[src/rtl/lsu_access_ctrl_if.sv]
`default_nettype none
// ============================================================================
// Module  : lsu_access_ctrl_if
// Brief   : Request/response and word-memory port bundle for lsu_access_ctrl.
// Revision: 1.0 - initial release
// ============================================================================
interface lsu_access_ctrl_if #(
    parameter int ADDR_W = 16
);
    logic              req_valid;
    logic              req_ready;
    logic [31:0]       req_base;
    logic [31:0]       req_offset;
    logic              req_store;
    logic [1:0]        req_size;
    logic              req_unsigned;
    logic [31:0]       req_wdata;
    logic              resp_valid;
    logic [31:0]       resp_rdata;
    logic              resp_misalign;
    logic [ADDR_W-1:0] mem_addr;
    logic              mem_we;
    logic [31:0]       mem_wdata;
    logic [31:0]       mem_rdata;

    // Execute stage plus memory: issues requests, returns read data
    modport master (
        output req_valid, req_base, req_offset, req_store, req_size,
               req_unsigned, req_wdata, mem_rdata,
        input  req_ready, resp_valid, resp_rdata, resp_misalign,
               mem_addr, mem_we, mem_wdata
    );

    modport slave (
        input  req_valid, req_base, req_offset, req_store, req_size,
               req_unsigned, req_wdata, mem_rdata,
        output req_ready, resp_valid, resp_rdata, resp_misalign,
               mem_addr, mem_we, mem_wdata
    );
endinterface
`default_nettype wire

[src/rtl/lsu_access_ctrl.sv]
`default_nettype none
// ============================================================================
// Module  : lsu_access_ctrl
// Brief   : Single-outstanding load/store controller for a word-wide memory;
//           sub-word stores by read-modify-write, loads sign/zero-extended.
// Revision: 1.0 - initial release
// ============================================================================
module lsu_access_ctrl #(
    parameter int ADDR_W = 16
) (
    input  wire logic        clk,
    input  wire logic        rst_n,
    lsu_access_ctrl_if.slave bus
);
    localparam logic [2:0] ST_IDLE = 3'd0;
    localparam logic [2:0] ST_RD   = 3'd1;
    localparam logic [2:0] ST_CAP  = 3'd2;
    localparam logic [2:0] ST_WR   = 3'd3;
    localparam logic [2:0] ST_RESP = 3'd4;

    logic [2:0]        state_q, state_d;
    logic              req_ready_q, req_ready_d;
    logic              resp_valid_q, resp_valid_d;
    logic              resp_misalign_q, resp_misalign_d;
    logic [31:0]       resp_rdata_q, resp_rdata_d;
    logic [ADDR_W-1:0] mem_addr_q, mem_addr_d;
    logic              mem_we_q, mem_we_d;
    logic [31:0]       mem_wdata_q, mem_wdata_d;
    logic              store_q, store_d;
    logic [1:0]        size_q, size_d;
    logic              unsigned_q, unsigned_d;
    logic [1:0]        lane_q, lane_d;
    logic [15:0]       wdata_lo_q, wdata_lo_d;

    logic [31:0] ea;
    logic        ea_unused;
    logic        accept;
    logic        misalign;
    logic [7:0]  rd_byte;
    logic [15:0] rd_half;
    logic [31:0] load_val;
    logic [31:0] merge_val;

    assign ea        = bus.req_base + bus.req_offset;
    // Byte address bits above the memory window simply alias
    assign ea_unused = ^ea[31:ADDR_W+2];
    assign accept    = bus.req_valid & req_ready_q;
    assign misalign  = (bus.req_size == 2'b11)
                     | ((bus.req_size == 2'b01) & ea[0])
                     | ((bus.req_size == 2'b10) & (ea[1:0] != 2'b00));

    assign rd_byte = 8'(bus.mem_rdata >> {lane_q, 3'b000});
    assign rd_half = lane_q[1] ? bus.mem_rdata[31:16] : bus.mem_rdata[15:0];

    always_comb begin
        case (size_q)
            2'b00:   load_val = {{24{~unsigned_q & rd_byte[7]}}, rd_byte};
            2'b01:   load_val = {{16{~unsigned_q & rd_half[15]}}, rd_half};
            default: load_val = bus.mem_rdata;
        endcase
    end

    always_comb begin
        merge_val = bus.mem_rdata;
        if (size_q == 2'b00) begin
            merge_val[{lane_q, 3'b000} +: 8] = wdata_lo_q[7:0];
        end else begin
            merge_val[{lane_q[1], 4'b0000} +: 16] = wdata_lo_q;
        end
    end

    always_comb begin
        state_d         = state_q;
        resp_valid_d    = 1'b0;
        resp_misalign_d = 1'b0;
        resp_rdata_d    = 32'h0;
        mem_we_d        = 1'b0;
        mem_addr_d      = mem_addr_q;
        mem_wdata_d     = mem_wdata_q;
        store_d         = store_q;
        size_d          = size_q;
        unsigned_d      = unsigned_q;
        lane_d          = lane_q;
        wdata_lo_d      = wdata_lo_q;
        case (state_q)
            ST_IDLE: begin
                if (accept) begin
                    mem_addr_d = ea[ADDR_W+1:2];
                    store_d    = bus.req_store;
                    size_d     = bus.req_size;
                    unsigned_d = bus.req_unsigned;
                    lane_d     = ea[1:0];
                    wdata_lo_d = bus.req_wdata[15:0];
                    if (misalign) begin
                        state_d         = ST_RESP;
                        resp_valid_d    = 1'b1;
                        resp_misalign_d = 1'b1;
                    end else if (bus.req_store && (bus.req_size == 2'b10)) begin
                        state_d     = ST_WR;
                        mem_we_d    = 1'b1;
                        mem_wdata_d = bus.req_wdata;
                    end else begin
                        state_d = ST_RD;
                    end
                end
            end
            ST_RD: state_d = ST_CAP;
            ST_CAP: begin
                // Read data is valid this cycle; consume it on the way out
                if (store_q) begin
                    state_d     = ST_WR;
                    mem_we_d    = 1'b1;
                    mem_wdata_d = merge_val;
                end else begin
                    state_d      = ST_RESP;
                    resp_valid_d = 1'b1;
                    resp_rdata_d = load_val;
                end
            end
            ST_WR: begin
                state_d      = ST_RESP;
                resp_valid_d = 1'b1;
            end
            default: state_d = ST_IDLE;
        endcase
        req_ready_d = (state_d == ST_IDLE);
    end

    always_ff @(posedge clk or negedge rst_n) begin
        if (!rst_n) begin
            state_q         <= ST_IDLE;
            req_ready_q     <= 1'b0;
            resp_valid_q    <= 1'b0;
            resp_misalign_q <= 1'b0;
            resp_rdata_q    <= 32'h0;
            mem_addr_q      <= '0;
            mem_we_q        <= 1'b0;
            mem_wdata_q     <= 32'h0;
            store_q         <= 1'b0;
            size_q          <= 2'b00;
            unsigned_q      <= 1'b0;
            lane_q          <= 2'b00;
            wdata_lo_q      <= 16'h0;
        end else begin
            state_q         <= state_d;
            req_ready_q     <= req_ready_d;
            resp_valid_q    <= resp_valid_d;
            resp_misalign_q <= resp_misalign_d;
            resp_rdata_q    <= resp_rdata_d;
            mem_addr_q      <= mem_addr_d;
            mem_we_q        <= mem_we_d;
            mem_wdata_q     <= mem_wdata_d;
            store_q         <= store_d;
            size_q          <= size_d;
            unsigned_q      <= unsigned_d;
            lane_q          <= lane_d;
            wdata_lo_q      <= wdata_lo_d;
        end
    end

    assign bus.req_ready     = req_ready_q;
    assign bus.resp_valid    = resp_valid_q;
    assign bus.resp_misalign = resp_misalign_q;
    assign bus.resp_rdata    = resp_rdata_q;
    assign bus.mem_addr      = mem_addr_q;
    assign bus.mem_we        = mem_we_q;
    assign bus.mem_wdata     = mem_wdata_q;
endmodule
`default_nettype wire

[src/flat_wrapper.sv]
// flat-port wrapper written by rule: the top's interface ports become plain ports
module lsu_access_ctrl_flat 
#(
    parameter int ADDR_W = 16
)
  (clk, rst_n, bus_req_valid, bus_req_base, bus_req_offset, bus_req_store, bus_req_size, bus_req_unsigned, bus_req_wdata, bus_mem_rdata, bus_req_ready, bus_resp_valid, bus_resp_rdata, bus_resp_misalign, bus_mem_addr, bus_mem_we, bus_mem_wdata);
  lsu_access_ctrl_if #(.ADDR_W(ADDR_W)) bus_i ();
  input  wire logic clk;
  input  wire logic rst_n;
  input wire logic [$bits(bus_i.req_valid)-1:0] bus_req_valid;
  input wire logic [$bits(bus_i.req_base)-1:0] bus_req_base;
  input wire logic [$bits(bus_i.req_offset)-1:0] bus_req_offset;
  input wire logic [$bits(bus_i.req_store)-1:0] bus_req_store;
  input wire logic [$bits(bus_i.req_size)-1:0] bus_req_size;
  input wire logic [$bits(bus_i.req_unsigned)-1:0] bus_req_unsigned;
  input wire logic [$bits(bus_i.req_wdata)-1:0] bus_req_wdata;
  input wire logic [$bits(bus_i.mem_rdata)-1:0] bus_mem_rdata;
  output wire logic [$bits(bus_i.req_ready)-1:0] bus_req_ready;
  output wire logic [$bits(bus_i.resp_valid)-1:0] bus_resp_valid;
  output wire logic [$bits(bus_i.resp_rdata)-1:0] bus_resp_rdata;
  output wire logic [$bits(bus_i.resp_misalign)-1:0] bus_resp_misalign;
  output wire logic [$bits(bus_i.mem_addr)-1:0] bus_mem_addr;
  output wire logic [$bits(bus_i.mem_we)-1:0] bus_mem_we;
  output wire logic [$bits(bus_i.mem_wdata)-1:0] bus_mem_wdata;
  assign bus_i.req_valid = bus_req_valid;
  assign bus_i.req_base = bus_req_base;
  assign bus_i.req_offset = bus_req_offset;
  assign bus_i.req_store = bus_req_store;
  assign bus_i.req_size = bus_req_size;
  assign bus_i.req_unsigned = bus_req_unsigned;
  assign bus_i.req_wdata = bus_req_wdata;
  assign bus_i.mem_rdata = bus_mem_rdata;
  assign bus_req_ready = bus_i.req_ready;
  assign bus_resp_valid = bus_i.resp_valid;
  assign bus_resp_rdata = bus_i.resp_rdata;
  assign bus_resp_misalign = bus_i.resp_misalign;
  assign bus_mem_addr = bus_i.mem_addr;
  assign bus_mem_we = bus_i.mem_we;
  assign bus_mem_wdata = bus_i.mem_wdata;
  lsu_access_ctrl #(.ADDR_W(ADDR_W)) u_core (.clk(clk), .rst_n(rst_n), .bus(bus_i));
endmodule
[config.mk]
export PLATFORM = asap7
export DESIGN_NAME = lsu_access_ctrl_flat
export DESIGN_NICKNAME = d
export VERILOG_FILES = /design/src/rtl/lsu_access_ctrl_if.sv /design/src/rtl/lsu_access_ctrl.sv /design/src/flat_wrapper.sv
export SDC_FILE = /design/constraint.sdc
export NUM_CORES = 1
export LEC_CHECK = 0
export BUFFER_PORTS_ARGS = -buffer_cell BUFx4_ASAP7_75t_R
export CAP_MARGIN = 25
export CELL_PAD_IN_SITES_DETAIL_PLACEMENT = 1
export CELL_PAD_IN_SITES_GLOBAL_PLACEMENT = 1
export CORE_ASPECT_RATIO = 0.7
export CORE_UTILIZATION = 45
export CORNER = BC
export CTS_CLUSTER_SIZE = 24
export DETAILED_ROUTE_END_ITERATION = 10
export PLACE_DENSITY = 0.95
export SLEW_MARGIN = 0
export SYNTH_ARGS = -nofsm -noshare
export SYNTH_HDL_FRONTEND = slang
export SYNTH_SLANG_ARGS = --single-unit
export TNS_END_PERCENT = 30
[constraint.sdc]
# times in ps, capacitances in fF
create_clock -name clk -period 425 [get_ports clk]
set_clock_uncertainty 15 [all_clocks]
set_input_delay 63.75 -clock clk [delete_from_list [all_inputs] [get_ports clk]]
set_output_delay 63.75 -clock clk [all_outputs]
set_load 0.5 [all_outputs]
# ---- Word-level counts from Yosys, hierarchy flattened
# Index checks and enable logic that the tools add are counted.
dict set report totals {
  regBits 109
  latch_bits 0
  mem_bits_rw 0
  rom_bits 0
  in_bits 135
  output_inout_bits 84
  wordCells 75
  mem_count 0
}
dict set report op_classes {
  n_addsub 3
  n_mul 0
  div 0
  magnitude_cmp 0
  eq_ne 11
  shift 5
  mux 27
  bitwise 8
  reduce_logical 8
}
# operator count
set ops {}
lappend ops {{$mux W32} 7}
lappend ops {{$pmux W32 S2} 2}
lappend ops {{$bwmux W32} 2}
lappend ops {{$shift A16 B7 Y32 const A} 1}
lappend ops {{$shift A8 B7 Y32 const A} 1}
lappend ops {{$shiftx A16 B7 Y32} 1}
lappend ops {{$shiftx A8 B7 Y32} 1}
lappend ops {{$shr A32 B5 Y8} 1}
lappend ops {{$add A18 B18 Y18} 1}
lappend ops {{$mux W16} 1}
lappend ops {{$neg A5 Y7} 2}
lappend ops {{$pmux W3 S4} 1}
lappend ops {{$mux W3} 3}
lappend ops {{$mux W1} 8}
lappend ops {{$eq A3 B2 Y1 const B} 2}
lappend ops {{$logic_not A3 Y1} 2}
lappend ops {{$ne A2 B1 Y1 const B} 3}
lappend ops {{$and A1 B1 Y1} 5}
lappend ops {{$reduce_and A5 Y1} 1}
lappend ops {{$eq A2 B1 Y1 const B} 2}
lappend ops {{$eq A2 B2 Y1 const B} 2}
lappend ops {{$reduce_bool A2 Y1} 2}
lappend ops {{$eq A3 B1 Y1 const B} 1}
lappend ops {{$pmux W1 S3} 1}
lappend ops {{8 further kinds} 9}

# ---- Longest topological paths before layout
# Gate-level depths: netlist (run 1).
dict set report logic_depth {
  word_depth 8
  depth_mapped 11
  depth_no_buf 10
}

# ---- Worst setup path before layout (run 1)
# OpenSTA, ideal clock, no wires.
dict set report synth_path {
  kind {input port to flip-flop}
  start {input bus_req_offset[0]}
  end {register u_core.mem_wdata_q[10], in the netlist u_core.bus.mem_wdata[10]}
  setup_time_ps 5.2
  t_arrival_ps 269.3
  required_ps 404.8
  setup_slack_ps 135.5
  stages 11
  cell_sequence {AND2x2 FAx1 INVx1 OA21x2 OA22x2 NOR2x1 AOI21x1 INVx4 BUFx6f OA211x2 AO21x2}
}
dict set report synth_via {
  elab_chain_len 6
}
# element line_no
set synth_lines {}
lappend synth_lines {{start, declared} flat_wrapper.sv:12} ;# input wire logic [$bits(bus_i.req_offset)-1:0] bus_req_offset;
lappend synth_lines {{$add A18 B18 Y18 *} lsu_access_ctrl.sv:44} ;# assign ea = bus.req_base + bus.req_offset;
lappend synth_lines {{$and A1 B1 Y1 or $reduce_bool A2 Y1 (tied branches)} {lsu_access_ctrl.sv:49, lsu_access_ctrl.sv:50}}
lappend synth_lines {{$or A1 B1 Y1 or $and A1 B1 Y1 (tied branches)} {lsu_access_ctrl.sv:49, lsu_access_ctrl.sv:50}}
lappend synth_lines {{$or A1 B1 Y1 *} lsu_access_ctrl.sv:50} ;# | ((bus.req_size == 2'b10) & (ea[1:0] != 2'b00));
lappend synth_lines {{$ne A2 B2 Y1 (no source line) *} --}
lappend synth_lines {{$reduce_and A5 Y1 (no source line) *} --}
lappend synth_lines {{end signal, assigned} lsu_access_ctrl.sv:152} ;# mem_wdata_q <= mem_wdata_d;
lappend synth_lines {{end, declared} lsu_access_ctrl.sv:28} ;# logic [31:0] mem_wdata_q, mem_wdata_d;
# Mark *: on every way between the ends. The rest lies on a longest branch, timed or not.
# A chain may end at the register's enable or synchronous reset.

# ---- Final worst setup path (run 1)
dict set report layout_path {
  start {register u_core.state_q[0]}
  end {register u_core.req_ready_q, in the netlist u_core.bus.req_ready}
}
dict set report layout_via {
  elab_chain_len 3
}
# element line_no
set layout_lines {}
lappend layout_lines {{start, declared} lsu_access_ctrl.sv:21} ;# logic [2:0] state_q, state_d;
lappend layout_lines {{start signal, assigned} lsu_access_ctrl.sv:145} ;# state_q <= state_d;
lappend layout_lines {{$eq A3 B2 Y1 (tied with other cells)} lsu_access_ctrl.sv:85} ;# case (state_q)
lappend layout_lines {{$pmux W3 S4 *} lsu_access_ctrl.sv:85}
lappend layout_lines {{$logic_not A3 Y1 *} lsu_access_ctrl.sv:126} ;# req_ready_d = (state_d == ST_IDLE);
lappend layout_lines {{net u_core.req_ready_d} lsu_access_ctrl.sv:22} ;# logic req_ready_q, req_ready_d;
lappend layout_lines {{end signal, assigned} lsu_access_ctrl.sv:146} ;# req_ready_q <= req_ready_d;
lappend layout_lines {{end, declared} lsu_access_ctrl.sv:22}
# The timed path passes the listed nets; every way through them passes the cells marked *.

==> flow_summary.ini, run 1 <==
[layout]
final_nets = 1150
final_common_cell = BUFx4
n_antenna_cell = 0
synthToLayoutAreaGrowth_pct = 25.5
fin_cells = 1109
final_cell_mix = 199 x BUFx4, 117 x INVx1, 108 x AO21x1, 108 x DFFASRHQNx1, 108 x TIEHIx1
final_cell_area_um2 = 125
drive_gt1_frac = 0.458

[clock_network]
insertion_delay_ps = 52
cts_tree = done
cts_buffer_depth = 2
clkTransAtPathRegs_ps = 24
cts.htree.levels = 3
cts_resized = 0
cts_buffers = 9
root_buffer = BUFx4
cts.sinks = 108
cts_setup_buffers = 0
holdBufCountCts = 0

[yosys]
synth_cells = 741
ys_seq_elements = 108
synth_flop_cell = DFFASRHQNx1
avgSynthCellArea_um2 = 0.134
ys_types = 39
async_flop_share = 1.00
syn_area_um2 = 99.6
yosysSeqAreaShare = 0.411
yosys_warnings = 1

[detailed_routing]
drtIter0Drc = 302
drt_first_pass_iters = 4
via_per_inst = 7.34
ant_nets = 0
via_count = 8141
drt_wl_total_um = 2680
post-route-drc-count = 0
detail_route.wl_per_cell_um = 2.41

[timing]
maxSlewHeadroom = 0.189
finalHoldViolCount = 0
setup_ws_ps = 130
period_share = 0.694
tns_ps = 0
period_minus_slack_ps = 295
setup_viol = 0
worstMarginPinSlew_ps = 259
drv_slew = 0
max_freq_mhz = 3390
rsz0062_at_grt = no

[power_and_ir_drop]
ir_drop_uv = 4150
power_leakage_uw = 0.0689
p_per_area_mw_per_mm2 = 16800

[global_routing]
gr-total-overflow = 0
grt_pass1_wl_um = 4050
grtUsageTotal = 0.112
grt_max_degree = 109
grt_pass1_vias = 7484

[placed_design]
dp_hpwl_um = 2110
place.gp.congestion = 0.587
place_area_um2 = 123
port-buffer-count = 190
placedCellCount = 1093
dp_slack_ps = 91.9

[critical_path]
critPathMaxFanout = 33
critical_path_required_ps = 447
r2r_end = u_core.bus.req_ready$_DFF_PN0_
arrival_ps = 316
end_kind = flop
rr_worst_depth = 7
path_class = reg2reg
crit_path_start_kind = flop
timing.rr.start = u_core.state_q[0]$_DFF_PN0_
r2r_slack_ps = 130

[floorplanning]
die_area_um2 = 286
die_y_um = 14.5
die_width_um = 19.8
rows = 45
ios = 219
core_um2 = 215
start_util = 0.463

[flow_run]
cap_violations = 0

[status]
status = complete, no violations

[worst_hold_path]
hold_path_class = in2async
Yosys cell counts (2+ instances only):
cell / n / share of area
OR4x1: 2 / 0.0020
OAI21x1: 11 / 0.013
OR3x1: 3 / 0.0026
BUFx3: 4 / 0.0035
NOR2x1: 28 / 0.025
OA222x2: 8 / 0.014
BUFx6f: 6 / 0.0088
BUFx2: 25 / 0.018
XNOR2x2: 8 / 0.013
XOR2x2: 22 / 0.035
NAND2x2: 2 / 0.0029
AND3x1: 13 / 0.011
XNOR2x1: 2 / 0.0035
MAJx2: 14 / 0.018
AO222x2: 7 / 0.012
OR2x2: 9 / 0.0079
DFFASRHQNx1: 108 / 0.41
AO21x2: 23 / 0.024
BUFx12f: 2 / 0.0053
INVx2: 2 / 0.0012
AO22x1: 8 / 0.011
AND2x2: 75 / 0.066
AOI21x1: 3 / 0.0035
INVx1: 117 / 0.051
AO21x1: 108 / 0.095
OA211x2: 56 / 0.066
AO221x1: 3 / 0.0044
OA21x2: 29 / 0.030
NAND2x1: 33 / 0.029
cell type report:
type	instances	area, um2
Clock buffer	11	1.22
Tap cell	90	2.62
Timing Repair Buffer	193	19.7
Clock inverter	5	0.933
Sequential cell	108	40.9
Tie cell	108	4.72
Inverter	120	5.32
Multi-Input combinational cell	474	49.6
Fill cell	1587	90.1
critical path, cell delays in order, from the launching register on:
cell and delay [ps]:
DFFASRHQNx1 62, AND4x2 39, NAND2x2 38, NOR2x1 23, AOI21x1 19, BUFx3 40
OAI21x1 20, AOI211x1 13
per-stage QoR:
step | total power [uW] | utilization | hold slack [ps]
after floorplan | 1610 | - | 31.7
after global placement | 1870 | 0.571 | 32.6
after detailed placement | 1890 | 0.571 | 33.0
after CTS | 2100 | 0.581 | 11.7
after global routing | 2180 | 0.581 | 9.24
final | 2100 | 0.581 | 12.7
how the worst max path moves through the flow:
stage,startpoint,to,slack (ps),cells after the start
5_1_grt,u_core.state_q[0]$_DFF_PN0_,u_core.bus.req_ready$_DFF_PN0_,119,7
4_1_cts,u_core.state_q[0]$_DFF_PN0_,u_core.bus.req_ready$_DFF_PN0_,134,7
3_3_place_gp,bus_req_offset[0],u_core.bus.req_ready$_DFF_PN0_,93,11
6_report,u_core.state_q[0]$_DFF_PN0_,u_core.bus.req_ready$_DFF_PN0_,130,7
3_5_place_dp,bus_req_offset[0],u_core.bus.req_ready$_DFF_PN0_,92,11
2_1_floorplan,bus_req_offset[0],u_core.bus.mem_wdata[10]$_DFFE_PN0P_,136,11
power by group:
group	total [uW]	leakage (uW)	switching (uW)	internal [uW]
clock	218	0.00136	138	79.8
combinational	1250	0.0556	579	666
sequential	639	0.0119	100	539
total	2100	0.0689	817	1290
cell families after synthesis:
logic type / Yosys count / share of synthesized area
AND/OR/NAND/NOR: 167 / 0.149
flip-flops: 108 / 0.411
XOR/XNOR: 33 / 0.0536
AO/OA/AOI/OAI: 259 / 0.276
adder cells (fa/ha/maj): 15 / 0.0205
buffers and inverters: 158 / 0.0904
other: 1 / 0.000439
registers in the layout, summed over array words and instances (netlist names):
| name | count |
|---|---|
| u_core.bus.mem_wdata | 32 |
| u_core.bus.resp_rdata | 32 |
| u_core.bus.mem_addr | 16 |
| u_core.wdata_lo_q | 16 |
| u_core.lane_q | 2 |
| u_core.size_q | 2 |
| u_core.state_q | 2 |
| u_core.bus.mem_we | 1 |
| u_core.bus.req_ready | 1 |
| u_core.bus.resp_misalign | 1 |
| u_core.bus.resp_valid | 1 |
| u_core.store_q | 1 |
| u_core.unsigned_q | 1 |
per-layer routing:
metal | global-route usage | up-vias | routed length (um)
M4 | 0.0368 | 160 | 351
M7 | 0 | - | 0
M6 | 0 | 0 | 0
M3 | 0.198 | 673 | 1150
M2 | 0.273 | 4394 | 988
M1 | - | 2914 | -
M5 | 0.0484 | 0 | 184
Note: power is estimated with default switching activity, not from simulation.
==> inputs of run 2 (changes only) <==
Settings changed: CORE_UTILIZATION 45 to 38, PLACE_DENSITY 0.95 to 0.89.
Clock period 425 ps to 270 ps, I/O delays scaled along.
==> run 2 against run 1 <==
  * Via count grew 0.85%
  * Power grew 59%
  * Global-route usage shrank 1.3 points
  * Clock power grew 46%
  * Wire length grew 3.2%
  * First-iteration DRC count shrank 12%
  * Cell count grew 5.0%
  * Maximum frequency grew 15%
  * Critical path type unchanged
  * Largest power group unchanged
==> flow_summary.ini, run 2 (synthesis results as in run 1) <==
[critical_path]
path_class = reg2reg
r2r_end = u_core.bus.mem_wdata[19]$_DFFE_PN0P_
rr_worst_depth = 7
r2r_slack_ps = 13
crit_path_start_kind = flop
timing.rr.start = u_core.size_q[1]$_DFFE_PN0P_
critical_path_required_ps = 303
critPathMaxFanout = 16
arrival_ps = 290
crit_end = u_core.bus.mem_wdata[19]$_DFFE_PN0P_
worstSetupStartpoint = u_core.size_q[1]$_DFFE_PN0P_
end_kind = flop

[global_routing]
grt_pass1_wl_um = 4190
gr-total-overflow = 0
grtUsageTotal = 0.0998
grt_max_degree = 52
grt_pass1_vias = 7633

[layout]
final_cell_mix = 199 x BUFx4, 117 x INVx1, 108 x AO21x1, 108 x DFFASRHQNx1, 108 x TIEHIx1
final_cell_area_um2 = 129
fill_cells = 1758
n_antenna_cell = 0
synthToLayoutAreaGrowth_pct = 29.5
drive_gt1_frac = 0.483
final_common_cell = BUFx4
final_nets = 1199

[detailed_routing]
drtIter0Drc = 265
via_count = 8210
detail_route.wl_per_cell_um = 2.37
ant_nets = 0
drt_wl_total_um = 2760
drt_first_pass_iters = 4
m4RoutedLength_um = 352
post-route-drc-count = 0
route.m3.wl_um = 1170
via_per_inst = 7.05
wl_m2_um = 1070

[worst_hold_path]
hold_path_class = in2reg
hold_start = bus_req_wdata[4]

[power_and_ir_drop]
ir_drop_uv = 5410
total_power_uw = 3340
p_per_area_mw_per_mm2 = 25900
power_leakage_uw = 0.0718

[clock_network]
cts_buffers = 9
cts_tree = done
cts_setup_buffers = 0
root_buffer = BUFx4
cts.htree.levels = 3
clkTransAtPathRegs_ps = 24
insertion_delay_ps = 51
cts_buffer_depth = 2
cts.sinks = 108

[timing]
period_share = 0.950
setup_viol = 0
drv_slew = 0
hold_slack_ps = 2.68
rsz0062_at_grt = no
worstMarginPinSlew_ps = 107
tns_ps = 0
finalHoldViolCount = 0
period_minus_slack_ps = 257
maxSlewHeadroom = 0.666
max_freq_mhz = 3900

[floorplanning]
rows = 49
die_y_um = 15.5
start_util = 0.391
core_um2 = 255
ios = 219
die_width_um = 21.4
die_area_um2 = 332

[placed_design]
dp_hpwl_um = 2190
place.gp.congestion = 0.608
place_area_um2 = 125
port-buffer-count = 190

[flow_run]
cap_violations = 0

[status]
status = complete, no violations
## run 2: changes by cell type in the layout (fill, tap and decap cells not counted), sizes merged
| cell | previous run | this run |
|---|---|---|
| BUF | 204 | 251 |
| INV | 123 | 125 |
| CKINVDC | 2 | 1 |
## run 2: worst min-delay path by stage
stage	cells past startpoint	slack, ps	end
after floorplan	0	9	u_core.bus.mem_addr[0]$_DFFE_PN0P_
after global placement	2	33	u_core.bus.mem_wdata[27]$_DFFE_PN0P_
after detailed placement	2	33	u_core.bus.mem_wdata[26]$_DFFE_PN0P_
after CTS	3	0.2	u_core.wdata_lo_q[13]$_DFFE_PN0P_
after global routing	3	0.1	u_core.wdata_lo_q[11]$_DFFE_PN0P_
final	3	3	u_core.wdata_lo_q[4]$_DFFE_PN0P_
## run 2: power breakdown
part           total, uW  switching (uW)  internal [uW]
clock                319             221           98.6
sequential          1010             166            848
combinational       2010             919           1090
## run 2: timing repair
action                    CTS  global route
hold endpoints to repair   34            11
resized for setup           0             0
hold buffers               20            11
## run 2: area by class of cell
cell class | instances | area [um2] | share of cell area
inverters | 120 | 5.32 | 0.0412
tie cells | 108 | 4.72 | 0.0366
multi-input cells | 474 | 49.6 | 0.385
well taps | 98 | 2.86 | 0.0221
clock inverters | 6 | 0.802 | 0.00621
clock buffers | 9 | 0.919 | 0.00712
repair buffers | 242 | 23.8 | 0.185
flip-flops and latches | 108 | 40.9 | 0.317
## run 2: per-stage QoR
| stage | setup WS (ps) | std cells | util |
|---|---|---|---|
| 2_1_floorplan | 3.76 | 848 | - |
| 3_3_place_gp | -22.5 | 1119 | 0.490 |
| 3_5_place_dp | -25.3 | 1119 | 0.490 |
| 4_1_cts | 18.2 | 1154 | 0.503 |
| 5_1_grt | 8.34 | 1165 | 0.506 |
| 6_report | 13.5 | 1165 | 0.506 |
## run 2: routing by layer
layer	global-route usage	vias to the layer above	part of all wire
M1	-	3011	-
M2	0.246	4420	0.39
M3	0.174	633	0.43
M4	0.0359	146	0.13
M5	0.0388	0	0.059
M6	0	0	0
M7	0	-	0
## run 2: critical path, cell delays in order (launching register included)
cell	delay (ps)
DFFASRHQNx1	60
NAND2x2	35
OAI21x1	43
NAND2x1	21
OA211x2	22
INVx1	6
OA211x2	26
AO21x2	18
